### src/rtl/uart_rx_if.sv
// Handshake bundle between the UART receive engine and its consumer.
// The engine drives the received word and its status; the consumer drives rx_ready.
interface uart_rx_if #(
  parameter int DATA_BITS = 8
) ();
  logic                 rx_ready;
  logic [DATA_BITS-1:0] rx_data;
  logic                 rx_valid;
  logic                 framing_error;
  logic                 parity_error;
  logic                 overrun_error;
  logic                 busy;

  modport master (
    input  rx_ready,
    output rx_data, rx_valid, framing_error, parity_error, overrun_error, busy
  );

  modport slave (
    output rx_ready,
    input  rx_data, rx_valid, framing_error, parity_error, overrun_error, busy
  );
endinterface

### src/rtl/uart_rx_engine.sv
// UART receive engine: start detect, mid-bit sampling, parity/stop checking and a
// one-word output buffer with a valid/ready handshake and overrun reporting.
module uart_rx_engine #(
  parameter int CLKS_PER_BIT = 16,
  parameter int DATA_BITS    = 8,
  parameter int PARITY_EN    = 1,
  parameter int PARITY_ODD   = 0,
  parameter int STOP_BITS    = 1
) (
  input  logic      clk,
  input  logic      n_rst,
  input  logic      serial_in,
  uart_rx_if.master rx
);

  localparam int TW = $clog2(CLKS_PER_BIT);
  localparam int BW = $clog2(DATA_BITS + 1);

  localparam logic [TW-1:0] HALF_TC   = TW'(CLKS_PER_BIT / 2);
  localparam logic [TW-1:0] FULL_TC   = TW'(CLKS_PER_BIT - 1);
  localparam logic [BW-1:0] DATA_LAST = BW'(DATA_BITS - 1);
  localparam logic [BW-1:0] STOP_LAST = BW'(STOP_BITS - 1);
  localparam logic          ODD       = 1'(PARITY_ODD);

  typedef enum logic [2:0] {
    IDLE,
    START,
    DATA,
    PARITY,
    STOP,
    LOAD
  } state_t;

  state_t               state;
  logic [TW-1:0]        tick_cnt;
  logic [BW-1:0]        bit_cnt;
  logic [DATA_BITS-1:0] shift;
  logic                 prev_line;
  logic                 ferr;
  logic                 perr;
  logic                 tick;

  // The start state waits half a bit so every later sample lands mid-bit.
  always_comb begin
    tick = (state == START) ? (tick_cnt == HALF_TC) : (tick_cnt == FULL_TC);
  end

  assign rx.busy = (state != IDLE);

  always_ff @(posedge clk or negedge n_rst) begin
    if (!n_rst) begin
      state            <= IDLE;
      tick_cnt         <= '0;
      bit_cnt          <= '0;
      shift            <= '0;
      prev_line        <= 1'b1;
      ferr             <= 1'b0;
      perr             <= 1'b0;
      rx.rx_data       <= '0;
      rx.rx_valid      <= 1'b0;
      rx.framing_error <= 1'b0;
      rx.parity_error  <= 1'b0;
      rx.overrun_error <= 1'b0;
    end else begin
      prev_line        <= serial_in;
      rx.framing_error <= 1'b0;
      rx.parity_error  <= 1'b0;
      rx.overrun_error <= 1'b0;

      // NOTE: non-blocking assignments make the later LOAD write to rx_valid win
      // over this handshake clear when both happen on the same edge.
      if (rx.rx_valid && rx.rx_ready) rx.rx_valid <= 1'b0;

      if (state != IDLE && state != LOAD) begin
        tick_cnt <= tick ? '0 : tick_cnt + TW'(1);
      end

      case (state)
        IDLE: begin
          if (!serial_in && prev_line) begin
            state    <= START;
            tick_cnt <= '0;
          end
        end

        START: begin
          if (tick) begin
            if (serial_in) begin
              state <= IDLE;
            end else begin
              state   <= DATA;
              bit_cnt <= '0;
              ferr    <= 1'b0;
              perr    <= 1'b0;
            end
          end
        end

        DATA: begin
          if (tick) begin
            shift <= {serial_in, shift[DATA_BITS-1:1]};
            if (bit_cnt == DATA_LAST) begin
              bit_cnt <= '0;
              state   <= (PARITY_EN != 0) ? PARITY : STOP;
            end else begin
              bit_cnt <= bit_cnt + BW'(1);
            end
          end
        end

        PARITY: begin
          if (tick) begin
            perr  <= ((^shift) ^ serial_in) != ODD;
            state <= STOP;
          end
        end

        STOP: begin
          if (tick) begin
            if (!serial_in) ferr <= 1'b1;
            if (bit_cnt == STOP_LAST) begin
              bit_cnt <= '0;
              state   <= LOAD;
            end else begin
              bit_cnt <= bit_cnt + BW'(1);
            end
          end
        end

        LOAD: begin
          state            <= IDLE;
          rx.framing_error <= ferr;
          rx.parity_error  <= perr;
          if (!ferr && !perr) begin
            if (!rx.rx_valid || rx.rx_ready) begin
              rx.rx_data  <= shift;
              rx.rx_valid <= 1'b1;
            end else begin
              rx.overrun_error <= 1'b1;
            end
          end
        end

        default: state <= IDLE;
      endcase
    end
  end

endmodule

### src/flat_wrapper.sv
// flat-port wrapper written by rule: the top's interface ports become plain ports
module uart_rx_engine_flat 
#(
  parameter int CLKS_PER_BIT = 16,
  parameter int DATA_BITS    = 8,
  parameter int PARITY_EN    = 1,
  parameter int PARITY_ODD   = 0,
  parameter int STOP_BITS    = 1
)
  (clk, n_rst, serial_in, rx_rx_ready, rx_rx_data, rx_rx_valid, rx_framing_error, rx_parity_error, rx_overrun_error, rx_busy);
  uart_rx_if #(.DATA_BITS(DATA_BITS)) rx_i ();
  input  logic clk;
  input  logic n_rst;
  input  logic serial_in;
  input wire logic [$bits(rx_i.rx_ready)-1:0] rx_rx_ready;
  output wire logic [$bits(rx_i.rx_data)-1:0] rx_rx_data;
  output wire logic [$bits(rx_i.rx_valid)-1:0] rx_rx_valid;
  output wire logic [$bits(rx_i.framing_error)-1:0] rx_framing_error;
  output wire logic [$bits(rx_i.parity_error)-1:0] rx_parity_error;
  output wire logic [$bits(rx_i.overrun_error)-1:0] rx_overrun_error;
  output wire logic [$bits(rx_i.busy)-1:0] rx_busy;
  assign rx_i.rx_ready = rx_rx_ready;
  assign rx_rx_data = rx_i.rx_data;
  assign rx_rx_valid = rx_i.rx_valid;
  assign rx_framing_error = rx_i.framing_error;
  assign rx_parity_error = rx_i.parity_error;
  assign rx_overrun_error = rx_i.overrun_error;
  assign rx_busy = rx_i.busy;
  uart_rx_engine #(.CLKS_PER_BIT(CLKS_PER_BIT), .DATA_BITS(DATA_BITS), .PARITY_EN(PARITY_EN), .PARITY_ODD(PARITY_ODD), .STOP_BITS(STOP_BITS)) u_core (.clk(clk), .n_rst(n_rst), .serial_in(serial_in), .rx(rx_i));
endmodule
### config.mk
export PLATFORM = asap7
export DESIGN_NAME = uart_rx_engine_flat
export DESIGN_NICKNAME = d
export VERILOG_FILES = /design/src/rtl/uart_rx_if.sv /design/src/rtl/uart_rx_engine.sv /design/src/flat_wrapper.sv
export SDC_FILE = /design/constraint.sdc
export NUM_CORES = 1
export LEC_CHECK = 0
export BUFFER_PORTS_ARGS = -buffer_cell BUFx2_ASAP7_75t_R
export CORE_ASPECT_RATIO = 0.9
export CORE_UTILIZATION = 45
export CORNER = TC
export DETAILED_ROUTE_END_ITERATION = 10
export PLACE_DENSITY = 0.68
export SYNTH_ARGS = -nofsm -noshare
export SYNTH_HDL_FRONTEND = slang
export SYNTH_SLANG_ARGS = --single-unit
export TNS_END_PERCENT = 20
### constraint.sdc
# times in ps, capacitances in fF
create_clock -name clk -period 460 [get_ports clk]
set_input_delay 138 -clock clk [delete_from_list [all_inputs] [get_ports clk]]
set_output_delay 138 -clock clk [all_outputs]
set_load 5 [all_outputs]
==> results by group, run 1 <==
Outcome
  – Status: finished, final reports clean

Pwr
  – VDD IR max: 2.59 mV
  – Share of power burned in registers: a little under two fifths
  – Internal: roughly 0.00026 W
  – Combinational power share: between 50% and 60%
  – NetSw: ~0.00018 W
  – Leak Pwr: roughly 20 nW
  – Clock power frac: a little over a tenth
  – Sw Ratio: 40.9%
  – Pwr Total: 0.000442 W
  – PwrDens: ~14000 nW/um^2

Yosys
  – #FFs+latches synth: 34
  – Share of the synthesized area in the top cell type: a little under half
  – Avg Inst Size Synth: between 0.1 and 0.15 um^2
  – Yosys top cell by area: DFFASRHQNx1
  – YS warnings: 1
  – Seq/Total Area, Yosys: a little under half
  – Top area cells in the synthesized netlist: DFFASRHQNx1 (46%), OA21x2 (5.0%), NAND2x1 (4.9%)
  – Distinct cells, synth: 33
  – Syn Inst Count: 195
  – Mapped Area: 28.3 um^2

Clocking
  – Clock Tree Root: BUFx2
  – Post-CTS sizing: 0
  – Later-pin clock latency in the skew report: roughly 53 ps
  – Post-CTS setup buffers: 0
  – # hold bufs at CTS: 0
  – H-Tree Depth: 2
  – Clock transition at the registers of the reported paths: just over 30 ps
  – # clock sinks: 34
  – CTS Buffer Depth: 2
  – CTS tree: done
  – Total CTS buffers: 5

Global route
  – Via count of the first global-routing pass: ~1.7k
  – First-pass GRT wire length: a little under 800 um
  – Largest net degree at the start of global routing: 35
  – Gr ovfl total: 0
  – Total Routing Usage GR: approximately 6.1%

Floorplan
  – Initial core utilization: 46.7%
  – Core region area: 60.6 um^2
  – Site row count: 27
  – Die width: slightly above 10 um
  – Die area: 98.7 um^2
  – DIE HEIGHT: 9.53 um
  – Io pins: 17

Critical path
  – Critical-path maximum fanout: 10
  – Worst Path Required: 322 ps
  – Data arrival, critical path: roughly 250 ps
  – Crit path launch type: flop
  – Worst setup EP type: output pin
  – Critical path type: flop to output pin

Timing
  – Worst Tran Pin Value: 149 ps
  – # setup viols final: 0
  – Pins Over Slew Limit: 0
  – Sum of negative setup slack: 0 ps
  – Max-slew headroom: roughly 53%
  – Final hold violation count: 0
  – RSZ-0062 raised after global routing: no
  – Worst hold slack: between 50 and 60 ps
  – Final Critical Period: just under 400 ps
  – Peak Freq: ~2.6 GHz
  – Layout Skew: roughly 5.4 ps
  – Final Cycle Share: 85.0%

Finish
  – Area grow syn2layout: 12.5%
  – Design Area, Final: roughly 32 um^2
  – Layout cell share with drive strength beyond 1: roughly 30%
  – N_diodes: 0
  – Filler Cells Inserted: 310
  – Nets: 242

Placement
  – Port bufs: 16
  – Final GP Congestion: slightly below 0.5
  – Placed Area: ~31 um^2
  – HPWL Detailed: 330 um

Detailed routing
  – DR WL/cell: between 1.5 and 2 um
  – Routed Antenna Nets: 0
  – # DRC: 0
  – Iteration-0 DRC Markers: 65
  – Via-per-instance ratio: about 6.2
  – Detailed Route WL: approximately 450 um
  – Via count: approximately 1.8k
  – Drt pass-1 iters: 2

Min path
  – Worst min path class: flop to flop

Job
  – Max_cap viols: 0
cells in the final DEF, fill, tap and decap left out, types with 2 or more instances in the layout:
master and n:
AND3x1 5, NAND3x1 2, AOI21x1 7, OR2x2 4, OA21x2 14, AND4x1 4
BUFx2 21, INVx1 21, INVx3 2, AND2x2 13, TIEHIx1 34, OA211x2 2
OR3x1 9, DFFASRHQNx1 34, OAI21x1 6, NAND2x1 16, AO21x1 6, NOR2x1 11
XOR2x2 2, OR4x1 4, AO32x1 3, XNOR2x2 8
worst max-delay path: stages (launching register included):
cell and delay [ps]:
DFFASRHQNx1 106, NAND2x2 35, OR2x2 29, BUFx2 29
worst paths after layout:
kind / from / end / slack [ps] / cells past startpoint
setup / recovery: u_core.state[0] / rx_busy / 69 / 3
hold / removal: u_core.bit_cnt[3] / u_core.bit_cnt[3] / 60 / 1
setup reg to reg: u_core.state[2] / u_core.shift[4] / 123 / 5
hold reg to reg: u_core.bit_cnt[3] / u_core.bit_cnt[3] / 60 / 1
max in group asynchronous: n_rst / u_core.prev_line / 288 / 1
min in group asynchronous: n_rst / u_core.state[0] / 106 / 1
synth_stat cells, drive strengths merged:
library cell / count
XNOR2: 8
AND2: 13
AOI211: 1
AO221: 1
AO32: 3
OAI21: 6
TIEHI: 1
NOR2: 11
OA21: 14
INV: 23
OR4: 4
DFFASRHQN: 34
NAND2: 17
OR2: 4
OA211: 2
AO211: 1
OR3: 9
AND4: 4
OA33: 1
NAND3: 2
AO22: 1
AO21: 6
AOI21: 7
BUF: 13
AND3: 6
AND5: 1
XOR2: 2
area by class of cell:
type,instances,area (um^2),area share [%]
multi-input combinational,124,13.1,41.0
sequential,34,12.9,40.5
tap,54,1.57,4.95
tie,34,1.49,4.67
timing repair buffer,16,1.17,3.66
inverter,23,1.05,3.30
clock buffer,6,0.539,1.69
clock inverter,1,0.0729,0.229
cell families after synthesis:
group           Yosys count  share of synthesized area [%]
simple gates             71                           23.2
compound gates           43                           17.3
buf+inv                  36                           8.19
flops                    34                           45.5
xor+xnor                 10                           5.66
other cells               1                          0.154
metal layers:
metal	GRT usage (%)	vias up	routed length, um
M7	0	-	0
M6	0	0	0
M5	2.11	0	14
M4	1.86	16	38
M3	11.6	94	214
M2	14.5	1013	187
M1	-	693	-
flip-flops by register name (all words and copies together) (netlist names):
signal	count
u_core.bit_cnt	4
u_core.ferr	1
u_core.perr	1
u_core.prev_line	1
u_core.rx.framing_error	1
u_core.rx.overrun_error	1
u_core.rx.parity_error	1
u_core.rx.rx_data	8
u_core.rx.rx_valid	1
u_core.shift	8
u_core.state	3
u_core.tick_cnt	4
stage by stage:
stage / setup WS, ps / utilization [%] / std cells
detailed placement: 123 / 51.5 / 285
finish: 69.2 / 52.5 / 292
global placement: 125 / 51.5 / 285
global route: 58.9 / 52.5 / 292
floorplan: 138 / - / 228
CTS: 66.3 / 52.5 / 292
power groups by stage:
stage	sequential, W	clock [W]	combinational (W)
floorplan	0.000147	0	0.000238
global placement	0.000168	0	0.000227
detailed placement	0.000168	0	0.000228
CTS	0.000165	0.0000495	0.000229
global route	0.000169	0.0000517	0.000239
finish	0.000165	0.0000480	0.000229
Power figures use the tool's default switching activity.
==> run 2: changes to the inputs <==
Settings changed: ABC_AREA set to 1, PLACE_DENSITY 0.68 to 0.7.
Clock period 460 ps to 340 ps, I/O delays scaled along.
==> results by group, run 2 <==
Outcome
  – Status: finished, final reports clean (unchanged)

Timing
  – Pins Over Slew Limit: 0 (unchanged)
  – Worst Tran Pin Value: 153 ps (was 149 ps)
  – Setup ws final: 15.8 ps (was 69.2 ps)
  – Worst hold slack: 50.9 ps (was 59.7 ps)
  – RSZ-0062 raised after global routing: no (unchanged)
  – Layout Skew: 5.83 ps (was 5.38 ps)
  – Sum of negative setup slack: 0 ps (unchanged)
  – Final hold violation count: 0 (unchanged)
  – # setup viols final: 0 (unchanged)
  – Final Critical Period: 324 ps
  – Final Cycle Share: a little over nine tenths
  – Peak Freq: between 3 and 4 GHz
  – Max-slew headroom: 52.1% (was 53.4%)

Yosys
  – Primary FF master, synth: DFFASRHQNx1 (unchanged)
  – Share of the synthesized area in the top cell type: 41.3% (was 45.5%)
  – Count leader, synth: DFFASRHQNx1 (unchanged)
  – #FFs+latches synth: 34 (unchanged)
  – Yosys top cell by area: DFFASRHQNx1 (unchanged)
  – Ys async rst share: 100% (unchanged)
  – Seq/Total Area, Yosys: 41.3% (was 45.5%)
  – Synth cell count leaders: DFFASRHQNx1 (34), INVx1 (31), NAND2x1 (26), NOR2x1 (24), OAI21x1 (19) (was DFFASRHQNx1 (34), INVx1 (21), NAND2x1 (16), OA21x2 (14), AND2x2 (13))
  – Top area cells in the synthesized netlist: DFFASRHQNx1 (41%), NAND2x1 (7.3%), OAI21x1 (7.1%) (was DFFASRHQNx1 (46%), OA21x2 (5.0%), NAND2x1 (4.9%))
  – Syn Inst Count: 220 (was 195)
  – Avg Inst Size Synth: 0.142 um^2 (was 0.145 um^2)
  – YS warnings: 1 (unchanged)
  – Distinct cells, synth: 30 (was 33)
  – Mapped Area: 31.2 um^2 (was 28.3 um^2)

Critical path
  – Worst setup EP type: output pin (unchanged)
  – Critical-path maximum fanout: 3 (was 10)
  – Max stage delay cell, worst path: DFFASRHQNx1 (unchanged)
  – Delay of the slowest critical-path stage: 76 ps (was 106 ps)
  – Reg-to-reg setup timing slack: 33 ps (was 123 ps)
  – Crit path launch type: flop (unchanged)
  – Data arrival, critical path: 222 ps (was 253 ps)
  – Critical path cell sequence: NAND2x2 > NOR2x1 > INVx2 > BUFx2 (was NAND2x2 > OR2x2 > BUFx2)
  – Reg2reg start: u_core.tick_cnt[0] (was u_core.state[2])
  – Critical path type: flop to output pin (unchanged)
  – R2R Path End: u_core.bit_cnt[3] (was u_core.shift[4])
  – Buffer and inverter count on the worst path: 2 (was 1)
  – Crit-path leading delay family: flip-flops (unchanged)
  – R2R cell count: 7 (was 5)
  – Worst Path Required: 238 ps (was 322 ps)

Pwr
  – Clock power frac: 11.1% (was 10.9%)
  – PwrDens: 16200 nW/um^2 (was 13900 nW/um^2)
  – NetSw: 0.000281 W (was 0.000181 W)
  – VDD IR max: 3.51 mV (was 2.59 mV)
  – Leak Pwr: 24.1 nW (was 20.4 nW)
  – Sw Ratio: 48.8% (was 40.9%)
  – Share of power burned in registers: 31.6% (was 37.4%)
  – Internal: 0.000295 W (was 0.000261 W)
  – Combinational power share: 57.3% (was 51.7%)

Placement
  – Final GP Congestion: 0.539 (was 0.493)
  – Placement Setup Slack: 30.9 ps (was 123 ps)
  – HPWL Detailed: 340 um (was 330 um)
  – Port bufs: 16 (unchanged)

Detailed routing
  – M3 WL: 217 um (was 214 um)
  – Drt pass-1 iters: 3 (was 2)
  – Routed Antenna Nets: 0 (unchanged)
  – Via-per-instance ratio: 5.64 (was 6.22)
  – Detailed Route WL: 462 um (was 453 um)
  – Routed wl M4: 35 um (was 38 um)
  – DR WL/cell: 1.39 um (was 1.55 um)
  – Via count: 1872 (was 1816)
  – M2 Wirelength: 200 um (was 187 um)
  – # DRC: 0 (unchanged)
  – Iteration-0 DRC Markers: 40 (was 65)

Min path
  – Hold Path Depth: 1 (unchanged)
  – Worst min path class: input port to flop (was flop to flop)
  – Hold EP: u_core.prev_line (was u_core.bit_cnt[3])
  – Min-Delay Startpoint: serial_in (was u_core.bit_cnt[3])

Floorplan
  – Die width: 10.8 um (was 10.4 um)
  – Initial core utilization: 47.2% (was 46.7%)
  – DIE HEIGHT: 9.91 um (was 9.53 um)
  – Die area: 107 um^2 (was 98.7 um^2)
  – Io pins: 17 (unchanged)
  – Site row count: 28 (was 27)
  – Core region area: 66.1 um^2 (was 60.6 um^2)

Clocking
  – CTS tree: done (unchanged)
  – H-Tree Depth: 2 (unchanged)
  – Total CTS buffers: 5 (unchanged)
  – Later-pin clock latency in the skew report: 55 ps (was 53 ps)
  – Clock Tree Root: BUFx2 (unchanged)
  – # hold bufs at CTS: 0 (unchanged)
  – Clock transition at the registers of the reported paths: 38 ps (was 31 ps)
  – # clock sinks: 34 (unchanged)
  – CTS Buffer Depth: 2 (unchanged)

Finish
  – Filler Cells Inserted: 358 (was 310)
  – Layout cell share with drive strength beyond 1: 27.2% (was 30.3%)
  – Nets: 279 (was 242)
  – Area grow syn2layout: 13.7% (was 12.5%)
  – Largest registers: u_core.rx.rx_data (8), u_core.shift (8) (unchanged)
  – Commonest cells after routing, fill and taps aside: DFFASRHQNx1 (34), TIEHIx1 (34), INVx1 (31) (was DFFASRHQNx1 (34), TIEHIx1 (34), INVx1 (21), BUFx2 (21), NAND2x1 (16))
  – N_diodes: 0 (unchanged)

Global route
  – Via count of the first global-routing pass: 1747 (was 1680)
  – Total Routing Usage GR: 5.80% (was 6.13%)
  – Gr ovfl total: 0 (unchanged)
  – First-pass GRT wire length: 788 um (was 771 um)
  – Largest net degree at the start of global routing: 35 (unchanged)

Job
  – Max_cap viols: 0 (unchanged)
[run 2: changes by cell type in the layout (fill, tap and decap cells not counted), sizes merged, moves of 5 or more]
| cell | previous run | this run |
|---|---|---|
| AND2 | 13 | 4 |
| AO21 | 6 | 16 |
| INV | 24 | 39 |
| NAND2 | 17 | 29 |
| NOR2 | 11 | 28 |
| OA21 | 14 | 5 |
| OAI21 | 6 | 19 |
| XNOR2 | 8 | 3 |
| XOR2 | 2 | 8 |
[run 2: worst max-delay path by stage]
stage | from | depth (start not counted) | endpoint | slack [ps]
finish | u_core.state[0] | 4 | rx_busy | 16
global route | u_core.state[0] | 4 | rx_busy | 5
CTS | u_core.state[2] | 4 | rx_busy | 0.9
detailed placement | u_core.state[0] | 7 | u_core.bit_cnt[1] | 31
global placement | serial_in | 6 | u_core.bit_cnt[3] | 36
floorplan | u_core.state[0] | 3 | rx_busy | 73
[run 2: cells by family (layout without fill, tap and decap cells)]
group	after synthesis	after routing	share of synthesized area (%)
simple gates	85	85	27.9
compound gates	47	47	16.2
buf+inv	42	65	8.91
flops	34	34	41.3
xor+xnor	11	11	5.65
other cells	1	34	0.140
[run 2: final cells by class]
| cell class | instances | area [um^2] | area share [%] |
|---|---|---|---|
| clock inverter | 3 | 0.248 | 0.698 |
| timing repair buffer | 21 | 1.60 | 4.52 |
| tie | 34 | 1.49 | 4.19 |
| sequential | 34 | 12.9 | 36.3 |
| tap | 56 | 1.63 | 4.60 |
| inverter | 36 | 1.76 | 4.97 |
| clock buffer | 5 | 0.365 | 1.03 |
| multi-input combinational | 143 | 15.5 | 43.7 |
[run 2: power by group through the flow]
stage / sequential, W / clock (W) / combinational [W]
2_1_floorplan: 0.000185 / 0 / 0.000302
3_5_place_dp: 0.000195 / 0 / 0.000311
3_3_place_gp: 0.000194 / 0 / 0.000310
6_report: 0.000182 / 0.0000641 / 0.000330
5_1_grt: 0.000185 / 0.0000690 / 0.000347
4_1_cts: 0.000185 / 0.0000656 / 0.000326
[run 2: per-layer routing]
metal,GRT usage [%],share of wire [%],up-vias
M6,0,0,0
M7,0,0,-
M3,10.5,47,69
M4,2.53,7.6,11
M5,1.61,1.7,0
M1,-,-,760
M2,14.1,43,1032
[run 2: repair_timing]
item | 4_1_cts | 5_1_grt
setup endpoints to repair | 1 | 1
setup buffers | 2 | 2
gates resized for setup | 0 | 0
[run 2: metrics by stage]
| step | cells | instance area (um^2) | power (W) | util [%] |
|---|---|---|---|---|
| 5_1_grt | 332 | 35.5 | 0.000601 | 53.7 |
| 3_5_place_dp | 320 | 34.6 | 0.000506 | 52.2 |
| 6_report | 332 | 35.5 | 0.000576 | 53.7 |
| 2_1_floorplan | 253 | 32.7 | 0.000487 | - |
| 4_1_cts | 330 | 35.3 | 0.000577 | 53.4 |
| 3_3_place_gp | 320 | 34.6 | 0.000504 | 52.2 |
==> run 3: changes to the inputs <==
Settings changed: CORE_UTILIZATION 45 to 54, PLACE_DENSITY 0.7 to 0.8.
==> results by group, run 3 (synthesis results as in run 2) <==
Critical path
  – Data arrival, critical path: 227 ps (was 222 ps)
  – Worst Path Required: 238 ps (about the same)
  – R2R Path End: u_core.bit_cnt[2] (was u_core.bit_cnt[3])
  – Crit-path leading delay family: flip-flops (unchanged)
  – Critical path cell sequence: INVx8 > NOR2x1 > INVx2 > BUFx2 (was NAND2x2 > NOR2x1 > INVx2 > BUFx2)
  – Reg-to-reg setup timing slack: 33 ps (about the same)
  – Delay of the slowest critical-path stage: 91 ps (was 76 ps)
  – Reg2reg start: u_core.tick_cnt[0] (unchanged)
  – Worst setup EP type: output pin (unchanged)
  – R2R cell count: 7 (unchanged)
  – Buffer and inverter count on the worst path: 3 (was 2)
  – Crit path launch type: flop (unchanged)
  – Max stage delay cell, worst path: DFFASRHQNx1 (unchanged)
  – Critical path type: flop to output pin (unchanged)
  – Critical-path maximum fanout: 4 (was 3)

Detailed routing
  – Drt pass-1 iters: 2 (was 3)
  – DR WL/cell: 1.34 um (was 1.39 um)
  – Iteration-0 DRC Markers: 41 (was 40)
  – # DRC: 0 (unchanged)
  – Routed Antenna Nets: 0 (unchanged)
  – Via-per-instance ratio: 5.67 (was 5.64)
  – Routed wl M4: 25 um (was 35 um)
  – Via count: 1848 (was 1872)
  – M2 Wirelength: 191 um (was 200 um)
  – M3 WL: 214 um (was 217 um)
  – Detailed Route WL: 438 um (was 462 um)

Timing
  – Worst Tran Pin Value: 150 ps (was 153 ps)
  – # setup viols final: 0 (unchanged)
  – Final Critical Period: 329 ps (was 324 ps)
  – Layout Skew: 5.87 ps (was 5.83 ps)
  – Final Cycle Share: 96.8% (was 95.4%)
  – Sum of negative setup slack: 0 ps (unchanged)
  – RSZ-0062 raised after global routing: no (unchanged)
  – Pins Over Slew Limit: 0 (unchanged)
  – Max-slew headroom: 53.2% (was 52.1%)
  – Final hold violation count: 0 (unchanged)
  – Peak Freq: 3.04 GHz (was 3.08 GHz)
  – Setup ws final: 10.8 ps (was 15.8 ps)
  – Worst hold slack: 53.6 ps (was 50.9 ps)

Clocking
  – # hold bufs at CTS: 0 (unchanged)
  – Total CTS buffers: 5 (unchanged)
  – Clock transition at the registers of the reported paths: 36 ps (was 38 ps)
  – H-Tree Depth: 2 (unchanged)
  – # clock sinks: 34 (unchanged)
  – Later-pin clock latency in the skew report: 52 ps (was 55 ps)
  – Post-CTS sizing: 0 (unchanged)
  – CTS tree: done (unchanged)
  – Clock Tree Root: BUFx2 (unchanged)
  – CTS Buffer Depth: 2 (unchanged)

Job
  – Max_cap viols: 0 (unchanged)

Floorplan
  – Core region area: 56.1 um^2 (was 66.1 um^2)
  – Site row count: 26 (was 28)
  – DIE HEIGHT: 9.22 um (was 9.91 um)
  – Io pins: 17 (unchanged)
  – Die width: 10.0 um (was 10.8 um)
  – Die area: 92.3 um^2 (was 107 um^2)
  – Initial core utilization: 55.7% (was 47.2%)

Global route
  – Total Routing Usage GR: 6.17% (was 5.80%)
  – First-pass GRT wire length: 750 um (was 788 um)
  – Via count of the first global-routing pass: 1701 (was 1747)
  – Largest net degree at the start of global routing: 35 (unchanged)
  – Gr ovfl total: 0 (unchanged)

Placement
  – Final GP Congestion: 0.528 (was 0.539)
  – Placement Setup Slack: 31.7 ps (was 30.9 ps)
  – HPWL Detailed: 334 um (was 340 um)
  – Port bufs: 16 (unchanged)

Min path
  – Worst min path class: input port to flop (unchanged)
  – Hold EP: u_core.prev_line (unchanged)
  – Min-Delay Startpoint: serial_in (unchanged)
  – Hold Path Depth: 1 (unchanged)

Finish
  – Layout cell share with drive strength beyond 1: 26.6% (was 27.2%)
  – N_diodes: 0 (unchanged)
  – Filler Cells Inserted: 303 (was 358)
  – Nets: 277 (was 279)
  – Final core occ: 63.1% (was 53.7%)
  – Commonest cells after routing, fill and taps aside: DFFASRHQNx1 (34), TIEHIx1 (34), INVx1 (31) (unchanged)
  – Area grow syn2layout: 13.4% (was 13.7%)
  – Largest registers: u_core.rx.rx_data (8), u_core.shift (8) (unchanged)

Pwr
  – PwrDens: 16500 nW/um^2 (was 16200 nW/um^2)
  – Pwr Total: 0.000586 W (was 0.000576 W)
  – Leak Pwr: 24.1 nW (about the same)
  – VDD IR max: 4.09 mV (was 3.51 mV)

Outcome
  – Status: finished, final reports clean (unchanged)
## run 3: cell count changes in the layout (fill, tap and decap cells not counted), sizes merged
cell and change:
INV -3, BUF +1
## run 3: power breakdown
part	leakage (nW)	switching, W	internal [W]
clock network	0.955	0.0000394	0.0000399
logic	17.9	0.000188	0.000133
registers	5.29	0.0000452	0.000140
## run 3: stage by stage
stage | instances | instance area [um^2]
floorplan | 253 | 32.7
global placement | 316 | 34.4
detailed placement | 316 | 34.4
CTS | 326 | 35.4
global route | 326 | 35.4
finish | 326 | 35.4
## run 3: final cells by class
cell class | instances | area, um^2 | area share [%]
Tap cell | 52 | 1.52 | 4.28
Sequential cell | 34 | 12.9 | 36.4
Tie cell | 34 | 1.49 | 4.20
Multi-Input combinational cell | 143 | 15.5 | 43.8
Inverter | 36 | 1.76 | 4.98
Timing Repair Buffer | 19 | 1.43 | 4.03
Clock buffer | 8 | 0.816 | 2.30
## run 3: worst max path at each step
stage	from	to	slack [ps]	cells after the start
after floorplan	u_core.state[0]	rx_busy	73	3
after global placement	u_core.state[0]	u_core.bit_cnt[3]	36	7
after detailed placement	u_core.state[0]	u_core.bit_cnt[0]	32	7
after CTS	u_core.state[2]	rx_busy	9	4
after global routing	u_core.state[2]	rx_busy	0.9	4
final	u_core.state[2]	rx_busy	11	4
## run 3: repair_timing
action / CTS / global route
setup buffers: 2 / 0
setup endpoints to repair: 1 / 0
hold endpoints to repair: 0 / 0
## run 3: layer usage
layer,vias up,GRT usage [%],share of wire (%)
M1,756,-,-
M2,1012,15.5,44
M3,65,11.4,49
M4,15,1.91,5.7
M5,0,1.45,1.8
M6,0,0,0
M7,-,0,0
